`src/rtl/product_accum_pkg.sv`:
```
// Shared types and default widths for the product accumulator slice.
// State encoding for the group FSM plus default product/accumulator widths.
package product_accum_pkg;

    typedef enum logic [1:0] {
        IDLE = 2'd0,
        ACC  = 2'd1,
        HOLD = 2'd2
    } state_t;

    localparam int PROD_W_DEF = 32;
    localparam int ACC_W_DEF  = 40;

endpackage

```
`src/rtl/product_accumulator_if.sv`:
```
// Product stream in / group result out handshake bundle.
// master: product source + result consumer; slave: the accumulator.
interface product_accumulator_if #(
    parameter int PROD_W    = product_accum_pkg::PROD_W_DEF,
    parameter int ACC_W     = product_accum_pkg::ACC_W_DEF,
    parameter int NUM_TERMS = 16
);
    localparam int CNT_W = $clog2(NUM_TERMS + 1);

    logic              in_valid;
    logic              in_ready;
    logic [PROD_W-1:0] in_prod;
    logic              in_last;
    logic              out_valid;
    logic              out_ready;
    logic [ACC_W-1:0]  out_acc;
    logic [CNT_W-1:0]  out_count;
    logic              out_ovf;

    modport master (
        output in_valid, in_prod, in_last, out_ready,
        input  in_ready, out_valid, out_acc, out_count, out_ovf
    );

    modport slave (
        input  in_valid, in_prod, in_last, out_ready,
        output in_ready, out_valid, out_acc, out_count, out_ovf
    );

endinterface

```
`src/rtl/product_accum_add.sv`:
```
// Combinational ACC_W adder with carry out; i_a/i_b in, o_sum/o_carry out.
// With PRODUCT_ACCUMULATOR_SATURATE_EN the sum clamps to all-ones on carry.
module product_accum_add
    import product_accum_pkg::*;
#(
    parameter int ACC_W = ACC_W_DEF
) (
    input  logic [ACC_W-1:0] i_a,
    input  logic [ACC_W-1:0] i_b,
    output logic [ACC_W-1:0] o_sum,
    output logic             o_carry
);
    logic [ACC_W:0] w_full;

    always_comb begin
        w_full  = {1'b0, i_a} + {1'b0, i_b};
        o_carry = w_full[ACC_W];
`ifdef PRODUCT_ACCUMULATOR_SATURATE_EN
        // Once clamped, any further nonzero term carries again, so the
        // accumulator stays pinned for the rest of the group.
        o_sum = w_full[ACC_W] ? '1 : w_full[ACC_W-1:0];
`else
        o_sum = w_full[ACC_W-1:0];
`endif
    end

endmodule

```
`src/rtl/product_accumulator.sv`:
```
// Sums groups of up to NUM_TERMS unsigned products; registered result out.
// Ports: clk, rst_n (async low), clr (sync), bus (slave: in_*/out_*).
// Optional macro PRODUCT_ACCUMULATOR_SATURATE_EN: clamp instead of wrap.
module product_accumulator
    import product_accum_pkg::*;
#(
    parameter int PROD_W    = PROD_W_DEF,
    parameter int ACC_W     = ACC_W_DEF,
    parameter int NUM_TERMS = 16
) (
    input  logic                  clk,
    input  logic                  rst_n,
    input  logic                  clr,
    product_accumulator_if.slave  bus
);
    localparam int CNT_W = $clog2(NUM_TERMS + 1);

    state_t           r_state;
    state_t           w_next;
    logic [ACC_W-1:0] r_acc;
    logic [ACC_W-1:0] w_acc;
    logic [CNT_W-1:0] r_cnt;
    logic [CNT_W-1:0] w_cnt;
    logic [CNT_W-1:0] w_cnt_inc;
    logic             r_ovf;
    logic             w_ovf;
    logic             w_in_ready;
    logic             w_xfer;
    logic [ACC_W-1:0] w_prod;
    logic [ACC_W-1:0] w_sum;
    logic             w_carry;

    assign w_prod    = ACC_W'(bus.in_prod);
    assign w_cnt_inc = r_cnt + CNT_W'(1);

    product_accum_add #(
        .ACC_W (ACC_W)
    ) u_add (
        .i_a     (r_acc),
        .i_b     (w_prod),
        .o_sum   (w_sum),
        .o_carry (w_carry)
    );

    always_comb begin
        w_next     = r_state;
        w_acc      = r_acc;
        w_cnt      = r_cnt;
        w_ovf      = r_ovf;
        w_in_ready = (r_state != HOLD);
        w_xfer     = bus.in_valid && w_in_ready;

        unique case (r_state)
            IDLE: begin
                if (w_xfer) begin
                    w_acc  = w_prod;
                    w_cnt  = CNT_W'(1);
                    w_ovf  = 1'b0;
                    w_next = (bus.in_last || NUM_TERMS == 1) ? HOLD : ACC;
                end
            end
            ACC: begin
                if (w_xfer) begin
                    w_acc  = w_sum;
                    w_cnt  = w_cnt_inc;
                    w_ovf  = r_ovf | w_carry;
                    w_next = (bus.in_last ||
                              w_cnt_inc == CNT_W'(NUM_TERMS)) ? HOLD : ACC;
                end
            end
            HOLD: begin
                if (bus.out_ready) begin
                    w_next = IDLE;
                end
            end
            default: begin
                w_next = IDLE;
            end
        endcase

        // Clear discards the group, including a coincident input transfer.
        if (clr) begin
            w_next = IDLE;
            w_acc  = '0;
            w_cnt  = '0;
            w_ovf  = 1'b0;
        end
    end

    always_ff @(posedge clk or negedge rst_n) begin
        if (!rst_n) begin
            r_state <= IDLE;
            r_acc   <= '0;
            r_cnt   <= '0;
            r_ovf   <= 1'b0;
        end else begin
            r_state <= w_next;
            r_acc   <= w_acc;
            r_cnt   <= w_cnt;
            r_ovf   <= w_ovf;
        end
    end

    assign bus.in_ready  = w_in_ready;
    assign bus.out_valid = (r_state == HOLD);
    assign bus.out_acc   = r_acc;
    assign bus.out_count = r_cnt;
    assign bus.out_ovf   = r_ovf;

endmodule
```
`src/flat_wrapper.sv`:
```
// flat-port wrapper written by rule: the top's interface ports become plain ports
module product_accumulator_flat import product_accum_pkg::*;
#(
    parameter int PROD_W    = PROD_W_DEF,
    parameter int ACC_W     = ACC_W_DEF,
    parameter int NUM_TERMS = 16
)
  (clk, rst_n, clr, bus_in_valid, bus_in_prod, bus_in_last, bus_out_ready, bus_in_ready, bus_out_valid, bus_out_acc, bus_out_count, bus_out_ovf);
  product_accumulator_if #(.PROD_W(PROD_W), .ACC_W(ACC_W), .NUM_TERMS(NUM_TERMS)) bus_i ();
  input  logic clk;
  input  logic rst_n;
  input  logic clr;
  input wire logic [$bits(bus_i.in_valid)-1:0] bus_in_valid;
  input wire logic [$bits(bus_i.in_prod)-1:0] bus_in_prod;
  input wire logic [$bits(bus_i.in_last)-1:0] bus_in_last;
  input wire logic [$bits(bus_i.out_ready)-1:0] bus_out_ready;
  output wire logic [$bits(bus_i.in_ready)-1:0] bus_in_ready;
  output wire logic [$bits(bus_i.out_valid)-1:0] bus_out_valid;
  output wire logic [$bits(bus_i.out_acc)-1:0] bus_out_acc;
  output wire logic [$bits(bus_i.out_count)-1:0] bus_out_count;
  output wire logic [$bits(bus_i.out_ovf)-1:0] bus_out_ovf;
  assign bus_i.in_valid = bus_in_valid;
  assign bus_i.in_prod = bus_in_prod;
  assign bus_i.in_last = bus_in_last;
  assign bus_i.out_ready = bus_out_ready;
  assign bus_in_ready = bus_i.in_ready;
  assign bus_out_valid = bus_i.out_valid;
  assign bus_out_acc = bus_i.out_acc;
  assign bus_out_count = bus_i.out_count;
  assign bus_out_ovf = bus_i.out_ovf;
  product_accumulator #(.PROD_W(PROD_W), .ACC_W(ACC_W), .NUM_TERMS(NUM_TERMS)) u_core (.clk(clk), .rst_n(rst_n), .clr(clr), .bus(bus_i));
endmodule
```
`config.mk`:
```
export PLATFORM = ihp-sg13g2
export DESIGN_NAME = product_accumulator_flat
export DESIGN_NICKNAME = d
export VERILOG_FILES = /design/src/rtl/product_accum_pkg.sv /design/src/rtl/product_accumulator_if.sv /design/src/rtl/product_accum_add.sv /design/src/rtl/product_accumulator.sv /design/src/flat_wrapper.sv
export SDC_FILE = /design/constraint.sdc
export NUM_CORES = 1
export LEC_CHECK = 0
export ABC_AREA = 1
export BUFFER_PORTS_ARGS = -buffer_cell sg13g2_buf_2
export CAP_MARGIN = 20
export CORE_MARGIN = 22
export CORE_UTILIZATION = 33
export DETAILED_ROUTE_END_ITERATION = 8
export PLACE_DENSITY = 0.49
export REMOVE_ABC_BUFFERS = 1
export SLEW_MARGIN = 20
export SYNTH_ARGS = -nofsm -noshare
export SYNTH_HDL_FRONTEND = slang
export SYNTH_SLANG_ARGS = --single-unit
```
`constraint.sdc`:
```
create_clock -name clk -period 2.4 [get_ports clk]
set_input_delay 0.12 -clock clk [delete_from_list [all_inputs] [get_ports clk]]
set_output_delay 0.12 -clock clk [all_outputs]
set_load 0.005 [all_outputs]
```
==> results of run 1 <==
==> flip-flops by register name, summed over array words and instances, names as in the netlist <==
name,cells
u_core.r_state,2
u_core.bus.out_acc,40
u_core.bus.out_ovf,1
u_core.bus.out_count,5
==> Yosys cell counts <==
| cell | number | area (sq um) |
|---|---|---|
| nand3_1 | 55 | 499 |
| nor2_2 | 1 | 10.9 |
| and2_1 | 6 | 54.4 |
| dfrbpq_1 | 48 | 2350 |
| xnor2_1 | 7 | 102 |
| o21ai_1 | 72 | 653 |
| nand2b_2 | 1 | 14.5 |
| xor2_1 | 2 | 29.0 |
| nand3b_1 | 3 | 38.1 |
| a21o_1 | 2 | 25.4 |
| buf_1 | 16 | 116 |
| nor4_1 | 1 | 10.9 |
| nor3_2 | 1 | 16.3 |
| nand4_1 | 1 | 10.9 |
| nand2_2 | 19 | 207 |
| nand2b_1 | 30 | 272 |
| inv_1 | 118 | 642 |
| nor2_1 | 80 | 581 |
| nand2_1 | 121 | 878 |
| a21oi_1 | 50 | 454 |
| nor2b_1 | 8 | 72.6 |
==> per-stage QoR <==
stage	utilization	setup TNS [ns]	cell area, sq um	instances
2_1_floorplan	-	0	6920	626
4_1_cts	0.388	0	8140	752
5_1_grt	0.398	-0.651	8340	771
6_report	0.398	0	8340	771
3_3_place_gp	0.378	0	7930	743
3_5_place_dp	0.378	0	7930	743
==> metal layers <==
| layer | part of all wire | vias to the layer above |
|---|---|---|
| Metal5 | 0 | - |
| Metal1 | - | 2300 |
| Metal3 | 0.49 | 43 |
| Metal2 | 0.50 | 1802 |
| Metal4 | 0.012 | 0 |
==> worst max-delay path, delay by kind of cell, from the launching register on <==
family | cells | cell delay, ns
AOI/OAI and AO/OA | 2 | 0.20
buffers and inverters | 2 | 0.21
DFF | 1 | 0.18
and+or+nand+nor | 25 | 1.59
==> kinds of logic after synthesis <==
group / count (synthesis)
AO/OA/AOI/OAI: 124
XOR/XNOR: 9
buffers and inverters: 134
flip-flops: 48
AND/OR/NAND/NOR: 327
==> layout make-up <==
type	instances	area (sq um)
clock buffer	9	212
fill	1460	12600
inverter	118	644
multi-input combinational	460	3990
sequential	48	2350
timing repair buffer	136	1140
==> power groups by stage <==
stage          Combinational (mW)  Sequential (mW)  Clock (mW)
3_5_place_dp                0.388             1.18           0
6_report                    0.403             1.17       0.496
3_3_place_gp                0.388             1.18           0
4_1_cts                     0.390             1.17       0.516
2_1_floorplan               0.240             1.17           0
5_1_grt                     0.459             1.17       0.546
==> timing repair <==
action / 4_1_cts / 5_1_grt
setup buffers: 0 / 19
setup endpoints to repair: 0 / 13
resized for setup: 0 / 18
==> path summary, 6_finish.rpt <==
path | slack, ns | to | startpoint
hold / removal | 0.14 | u_core.r_state[1] | bus_out_ready
max in group asynchronous | 1.68 | u_core.bus.out_acc[15] | rst_n
hold reg to reg | 0.30 | u_core.bus.out_count[1] | u_core.bus.out_count[1]
setup reg to reg | 0.06 | u_core.bus.out_acc[37] | u_core.bus.out_acc[0]
setup / recovery | 0.06 | u_core.bus.out_acc[37] | u_core.bus.out_acc[0]
min in group asynchronous | 0.18 | u_core.bus.out_acc[36] | rst_n
==> flow_metrics.py, run 1 <==
metrics = {
    "detailed_routing": {
        "wirelength_um": 17000,
        "drtAntennaViolNets": 0,
        "wl_metal4_um": 210,
        "wl_per_cell_um": 22.1,
        "metal3_length_um": 8270,
        "vias": 4145,
        "first_iter_violations": 139,
        "first_pass_iters": 4,
        "drc": 0,
        "metal2Wirelength_um": 8540,
        "via_per_inst": 5.38,
    },
    "yosys": {
        "netlist_area_sq_um": 7040,
        "synth_compound_area_frac": 0.161,
        "ys_seq_elements": 48,
        "synthSimpleGateAreaFrac": 0.379,
        "synth_cell_types": 21,
        "yosys_warnings": 1,
        "syn_inst": 642,
        "synth_comb_area_leader": "simple AND/OR/NAND/NOR gates",
        "synth_xor_area_frac": 0.0186,
        "muxShareOfSynthArea": 0,
        "yosysSeqAreaShare": 0.334,
        "synth.avg_cell_area_sq_um": 11.0,
    },
    "run": {
        "maxCapViolations": 0,
    },
    "sta": {
        "period_share": 0.975,
        "layout_min_cycle_time_ns": 2.34,
        "hold_viol_final": 0,
        "max_freq_mhz": 427,
        "worstMarginPinSlew_ns": 0.482,
        "drv_fanout": 0,
        "setup_viol": 0,
        "hold_slack_ns": 0.137,
        "report.final.slew_viol_count": 0,
        "rsz0062_at_grt": "yes",
        "fin_ws_ns": 0.0597,
        "maxSlewHeadroom": 0.808,
        "clock_skew_ns": 0.00281,
    },
    "setup_path": {
        "reg2regPathDepth": 29,
        "cp_slowest_cell": "dfrbpq_1",
        "path_class": "reg2reg",
        "crit_fanout": 5,
        "crit_path_frequent_cell": "nand2_2",
        "end_kind": "flip-flop",
        "cp_data_required_time_ns": 2.44,
        "slowest_delay_ns": 0.18,
        "start_kind": "flip-flop",
        "arrival_ns": 2.38,
    },
    "clock_network": {
        "cts.sinks": 48,
        "cts_hold_buffers": 0,
        "clock_latency_ns": 0.18,
        "cts_tree": "done",
        "cts_max_level": 3,
        "cts_made_buffers": 9,
        "root_buffer": "buf_8",
        "path_clk_slew_ns": 0.03,
        "cts_buffer_depth": 2,
    },
    "global_routing": {
        "antenna_found_initial": 0,
        "use_metal3": 0.111,
        "grtUsagemetal2": 0.148,
        "grt_start_max_net_pins": 9,
        "metal4_usage": 0,
        "busiest_layer": "Metal2",
        "overflow": 0,
        "grt_use_total": 0.0640,
        "grt_pass1_vias": 4208,
        "grt_pass1_wl_um": 26500,
    },
    "hold_path": {
        "min_path_cells": 3,
        "min_path_type": "in2reg",
    },
    "pwr": {
        "seqPwrFrac": 0.565,
        "swShare": 0.237,
        "p_leak_nw": 805,
        "cellPowerDensity_nw_per_um2": 248,
        "peakVddDrop_mv": 2.75,
        "power_switching_mw": 0.490,
        "p_clk_frac": 0.240,
        "power.total_mw": 2.07,
        "internal-power_mw": 1.58,
        "combinationalPowerShare": 0.195,
    },
    "floorplan": {
        "initial_core_util": 0.336,
        "num_rows": 38,
        "ios": 86,
        "fp.dieW_um": 190,
        "fp.dieH_um": 190,
        "design.core.area_sq_um": 21000,
        "taps": 0,
        "die-area_sq_um": 36100,
    },
    "placed_design": {
        "place_ws_ns": 0.0137,
        "place.gp.congestion": 0.546,
        "dp_hpwl_um": 13800,
        "port-buffer-count": 85,
    },
    "layout": {
        "nets": 811,
        "drive_above_1_share": 0.175,
        "area_growth_pct": 18.5,
        "layout_common_cells": "inv_1, nand2_1, buf_2",
        "antenna_cells": 0,
        "final_common_cell": "inv_1",
    },
    "status": {
        "status": "finished, final reports clean",
    },
}
Power figures use the tool's default switching activity.
==> inputs of run 2 (changes only) <==
==> constraint.sdc (replaced) <==
create_clock -name clk -period 2.24 [get_ports clk]
set_input_delay 0.112 -clock clk [delete_from_list [all_inputs] [get_ports clk]]
set_output_delay 0.112 -clock clk [all_outputs]
set_load 0.005 [all_outputs]
==> run 2 against run 1 <==
  * The run now ends with negative setup slack unresolved
  * Setup slack got worse by 0.12 ns
  * Maximum frequency increased by 1.6%
  * Routed wire length up 7.1%
  * Critical path depth fell by 2
  * Register-to-register slack worse by 0.12 ns
  * Combinational power up 22%
  * Sequential share of layout area is 2.0 points lower
  * Flip-flop and latch count unchanged
  * Cell count rose by 10%
  * Clock-buffer cell count did not move
  * Core utilization rose by 3.0 points
==> flow_metrics.py, run 2 (synthesis results as in run 1) <==
metrics = {
    "layout": {
        "final_common_cell": "buf_1",
        "largest_reg_flops": 40,
        "area_growth_pct": 27.5,
        "nets": 890,
        "antenna_cells": 0,
        "layout_common_cells": "buf_1, inv_1, nand2_1",
        "nFillCells": 1420,
        "fin_util": 0.428,
        "drive_above_1_share": 0.178,
        "design_area_sq_um": 8980,
    },
    "sta": {
        "worstMarginPinSlew_ns": 0.271,
        "period_share": 1.03,
        "setup_viol": 5,
        "hold_slack_ns": 0.136,
        "maxSlewHeadroom": 0.892,
        "fin_setup_tns_ns": -0.172,
        "fin_ws_ns": -0.0625,
        "layout_min_cycle_time_ns": 2.30,
        "clock_skew_ns": 0.00544,
        "drv_fanout": 0,
        "rsz0062_at_grt": "yes",
        "report.final.slew_viol_count": 0,
        "hold_viol_final": 0,
        "max_freq_mhz": 434,
    },
    "global_routing": {
        "grt_pass1_vias": 4674,
        "grt_pass1_wl_um": 29400,
        "grt_start_max_net_pins": 9,
        "grt_use_total": 0.0707,
        "overflow": 0,
        "antenna_found_initial": 0,
    },
    "placed_design": {
        "dpl-instance-area_sq_um": 8040,
        "place.gp.congestion": 0.543,
        "dp_hpwl_um": 13800,
        "port-buffer-count": 85,
        "place_ws_ns": -0.0561,
    },
    "floorplan": {
        "fp.dieH_um": 190,
        "fp.dieW_um": 190,
        "initial_core_util": 0.336,
        "ios": 86,
        "num_rows": 38,
        "taps": 0,
        "design.core.area_sq_um": 21000,
        "die-area_sq_um": 36100,
    },
    "setup_path": {
        "crit_fanout": 5,
        "crit_path_frequent_cell": "nand2_2",
        "end_kind": "flip-flop",
        "crit_family": "simple AND/OR/NAND/NOR gates",
        "start_kind": "flip-flop",
        "cp_data_required_time_ns": 2.29,
        "path_class": "reg2reg",
        "slowest_delay_ns": 0.20,
        "cp_slowest_cell": "dfrbpq_2",
        "arrival_ns": 2.36,
        "crit_buf_inv": 1,
    },
    "detailed_routing": {
        "wirelength_um": 18200,
        "vias": 4476,
        "via_per_inst": 5.27,
        "drtAntennaViolNets": 0,
        "first_iter_violations": 221,
        "drc": 0,
        "wl_per_cell_um": 21.4,
        "first_pass_iters": 4,
    },
    "clock_network": {
        "clock_latency_ns": 0.18,
        "cts_made_buffers": 9,
        "cts.sinks": 48,
        "cts_buffer_depth": 2,
        "path_clk_slew_ns": 0.03,
        "root_buffer": "buf_8",
        "cts_max_level": 3,
        "cts_tree": "done",
    },
    "pwr": {
        "p_leak_nw": 775,
        "peakVddDrop_mv": 3.63,
        "cellPowerDensity_nw_per_um2": 253,
    },
    "hold_path": {
        "min_path_type": "in2reg",
    },
    "status": {
        "violations": "negative setup slack",
        "status": "complete, but fails checks",
    },
    "run": {
        "maxCapViolations": 0,
    },
}
[run 2: changes by cell type in the layout (fill, tap and decap cells not counted), sizes merged]
cell	delta
buf	+79
[run 2: final timing paths]
check | endpoint | slack (ns) | cells past startpoint | startpoint
hold reg to reg | u_core.bus.out_count[1] | 0.31 | 2 | u_core.bus.out_count[1]
min in group asynchronous | u_core.bus.out_acc[37] | 0.19 | 1 | rst_n
max in group asynchronous | u_core.bus.out_acc[14] | 1.52 | 3 | rst_n
hold / removal | u_core.r_state[1] | 0.14 | 3 | bus_out_ready
setup reg to reg | u_core.bus.out_acc[38] | -0.06 | 27 | u_core.bus.out_acc[1]
setup / recovery | u_core.bus.out_acc[38] | -0.06 | 27 | u_core.bus.out_acc[1]
[run 2: routing by layer]
layer,GRT usage,wire length [um]
Metal5,0,78
Metal3,0.116,8370
Metal4,0.000872,537
Metal2,0.172,9250
[run 2: power by group]
part | switching (mW) | total (mW) | internal, mW
Clock | 0.232 | 0.529 | 0.296
Combinational | 0.285 | 0.492 | 0.207
Sequential | 0.0283 | 1.25 | 1.22
Total | 0.545 | 2.27 | 1.72
[run 2: through the flow]
stage | total power, mW | std cells
after global routing | 2.41 | 850
after CTS | 2.28 | 857
final | 2.27 | 850
after detailed placement | 1.69 | 758
after floorplan | 1.51 | 626
after global placement | 1.68 | 758
[run 2: repair_timing]
| item | CTS | global route |
|---|---|---|
| hold buffers | 0 | 0 |
| pin swaps | 7 | 17 |
| endpoints found under the setup margin | 6 | 20 |
| setup buffers | 90 | 19 |
| gates resized for setup | 2 | 33 |
| cloned | 0 | 0 |
| endpoints found under the hold margin | 0 | 0 |
[run 2: worst min-delay path, delay by kind of cell]
kind | cells | cell delay, ns
buffers and inverters | 1 | 0.06
AO/OA/AOI/OAI | 1 | 0.04
AND/OR/NAND/NOR | 1 | 0.07
[run 2: final cells by class]
class	instances	area [sq um]	area share
Multi-Input combinational cell	460	4020	0.448
Sequential cell	48	2350	0.262
Timing Repair Buffer	215	1740	0.194
Clock buffer	9	212	0.0237
Inverter	118	646	0.0720
==> inputs of run 3 (changes only) <==
--- a/config.mk
+++ b/config.mk
@@ -7,11 +7,12 @@
 export LEC_CHECK = 0
 export ABC_AREA = 1
 export BUFFER_PORTS_ARGS = -buffer_cell sg13g2_buf_2
-export CAP_MARGIN = 20
+export CELL_PAD_IN_SITES_DETAIL_PLACEMENT = 2
+export CELL_PAD_IN_SITES_GLOBAL_PLACEMENT = 2
 export CORE_MARGIN = 22
 export CORE_UTILIZATION = 33
 export DETAILED_ROUTE_END_ITERATION = 8
-export PLACE_DENSITY = 0.49
+export PLACE_DENSITY = 0.8
 export REMOVE_ABC_BUFFERS = 1
 export SLEW_MARGIN = 20
 export SYNTH_ARGS = -nofsm -noshare
==> constraint.sdc (replaced) <==
create_clock -name clk -period 2.8 [get_ports clk]
set_input_delay 0.14 -clock clk [delete_from_list [all_inputs] [get_ports clk]]
set_output_delay 0.14 -clock clk [all_outputs]
set_load 0.005 [all_outputs]
==> run 3 against run 2 <==
  * The flow now finishes without violations
  * Combinational power decreased by 30%
  * Die area unchanged
  * Highest routed layer is now Metal4
  * Critical path depth increased by 2
  * Flip-flop and latch count unchanged
==> flow_metrics.py, run 3 (synthesis results as in run 1) <==
metrics = {
    "sta": {
        "drv_fanout": 0,
        "worstMarginPinSlew_ns": 0.274,
        "fin_setup_tns_ns": 0,
        "clock_skew_ns": 0.00463,
        "max_freq_mhz": 401,
        "period_share": 0.891,
        "report.final.slew_viol_count": 0,
        "setup_viol": 0,
        "maxSlewHeadroom": 0.891,
        "hold_slack_ns": 0.163,
        "hold_viol_final": 0,
        "layout_min_cycle_time_ns": 2.50,
        "fin_ws_ns": 0.305,
    },
    "global_routing": {
        "grt_pass1_vias": 4680,
        "overflow": 0,
        "grt_use_total": 0.0724,
        "grt_start_max_net_pins": 9,
        "antenna_found_initial": 0,
        "grt_pass1_wl_um": 30500,
    },
    "pwr": {
        "swShare": 0.242,
        "p_clk_frac": 0.242,
        "cellPowerDensity_nw_per_um2": 217,
        "seqPwrFrac": 0.565,
        "peakVddDrop_mv": 5.13,
        "combinationalPowerShare": 0.193,
        "p_leak_nw": 791,
        "power_switching_mw": 0.429,
        "internal-power_mw": 1.34,
        "power.total_mw": 1.77,
    },
    "floorplan": {
        "taps": 0,
        "fp.dieW_um": 190,
        "die-area_sq_um": 36100,
        "initial_core_util": 0.336,
        "num_rows": 38,
        "fp.dieH_um": 190,
        "design.core.area_sq_um": 21000,
        "ios": 86,
    },
    "layout": {
        "layout_common_cells": "inv_1, nand2_1, buf_2",
        "nets": 790,
        "area_growth_pct": 15.7,
        "final_cells": 750,
        "final_common_cell": "inv_1",
        "largest_reg_flops": 40,
        "antenna_cells": 0,
        "drive_above_1_share": 0.163,
        "nFillCells": 1625,
    },
    "detailed_routing": {
        "wl_metal4_um": 106,
        "metal2Wirelength_um": 10400,
        "first_iter_violations": 133,
        "wirelength_um": 19100,
        "vias": 4126,
        "drc": 0,
        "via_per_inst": 5.50,
        "first_pass_iters": 4,
        "wl_per_cell_um": 25.4,
        "drtAntennaViolNets": 0,
        "metal3_length_um": 8580,
    },
    "placed_design": {
        "place_ws_ns": 0.200,
        "dp.cells": 739,
        "port-buffer-count": 85,
        "place.gp.congestion": 0.558,
        "dp_hpwl_um": 15900,
    },
    "clock_network": {
        "cts_max_level": 3,
        "clock_latency_ns": 0.18,
        "cts_tree": "done",
        "root_buffer": "buf_8",
        "cts_hold_buffers": 0,
        "cts.sinks": 48,
        "cts_buffer_depth": 2,
        "path_clk_slew_ns": 0.03,
        "cts_made_buffers": 9,
    },
    "run": {
        "maxCapViolations": 0,
    },
    "setup_path": {
        "rr_startpoint": "u_core.bus.out_acc[0]",
        "slowest_delay_ns": 0.21,
        "end_kind": "flip-flop",
        "start_kind": "flip-flop",
        "r2r_end": "u_core.bus.out_ovf",
        "r2r_slack_ns": 0.30,
        "crit_fanout": 4,
        "path_class": "reg2reg",
        "cp_slowest_cell": "dfrbpq_2",
        "crit_path_frequent_cell": "nand2_2",
        "arrival_ns": 2.55,
        "reg2regPathDepth": 29,
        "startpoint": "u_core.bus.out_acc[0]",
        "crit_end": "u_core.bus.out_ovf",
        "cp_data_required_time_ns": 2.86,
    },
    "hold_path": {
        "min_path_type": "in2async",
    },
    "status": {
        "status": "finished, final reports clean",
    },
}
run 3: per-stage QoR:
step	utilization	instance area, sq um
global route	0.389	8140
finish	0.389	8140
floorplan	-	6920
detailed placement	0.377	7900
global placement	0.377	7900
CTS	0.387	8110
run 3: final cells by class:
| cell class | instances | area, sq um | area share |
|---|---|---|---|
| clock buffers | 9 | 212 | 0.0261 |
| flip-flops and latches | 48 | 2350 | 0.289 |
| repair buffers | 115 | 989 | 0.121 |
| multi-input cells | 460 | 3950 | 0.485 |
| inverters | 118 | 642 | 0.0789 |
run 3: power by group through the flow:
stage / clock network [mW] / registers, mW / logic [mW]
2_1_floorplan: 0 / 1.01 / 0.206
3_3_place_gp: 0 / 1.01 / 0.329
3_5_place_dp: 0 / 1.01 / 0.342
4_1_cts: 0.443 / 1.00 / 0.346
5_1_grt: 0.467 / 1.01 / 0.392
6_report: 0.428 / 1.00 / 0.342
run 3: metal layers:
layer / vias up / share of wire / track usage
Metal2: 1854 / 0.54 / 0.180
Metal4: 0 / 0.0056 / 0
Metal1: 2255 / - / -
Metal3: 17 / 0.45 / 0.116
Metal5: - / 0 / 0
run 3: worst min path at each step:
stage | slack, ns | from | end
6_report | 0.16 | rst_n | u_core.bus.out_count[4]
2_1_floorplan | 0.24 | rst_n | u_core.bus.out_acc[0]
4_1_cts | 0.15 | rst_n | u_core.bus.out_count[4]
3_3_place_gp | 0.29 | u_core.bus.out_count[1] | u_core.bus.out_count[1]
3_5_place_dp | 0.30 | u_core.bus.out_count[2] | u_core.bus.out_count[2]
5_1_grt | 0.15 | rst_n | u_core.bus.out_count[4]
run 3: timing repair:
item	CTS	global route
endpoints found under the setup margin	0	11
setup buffers	0	2
endpoints found under the hold margin	0	0
gates resized for setup	0	6
run 3: critical path, delay by kind of cell (launching register included):
family	cells	cell delay, ns
compound gates	2	0.25
simple gates	25	1.70
flops	1	0.21
buf+inv	2	0.20
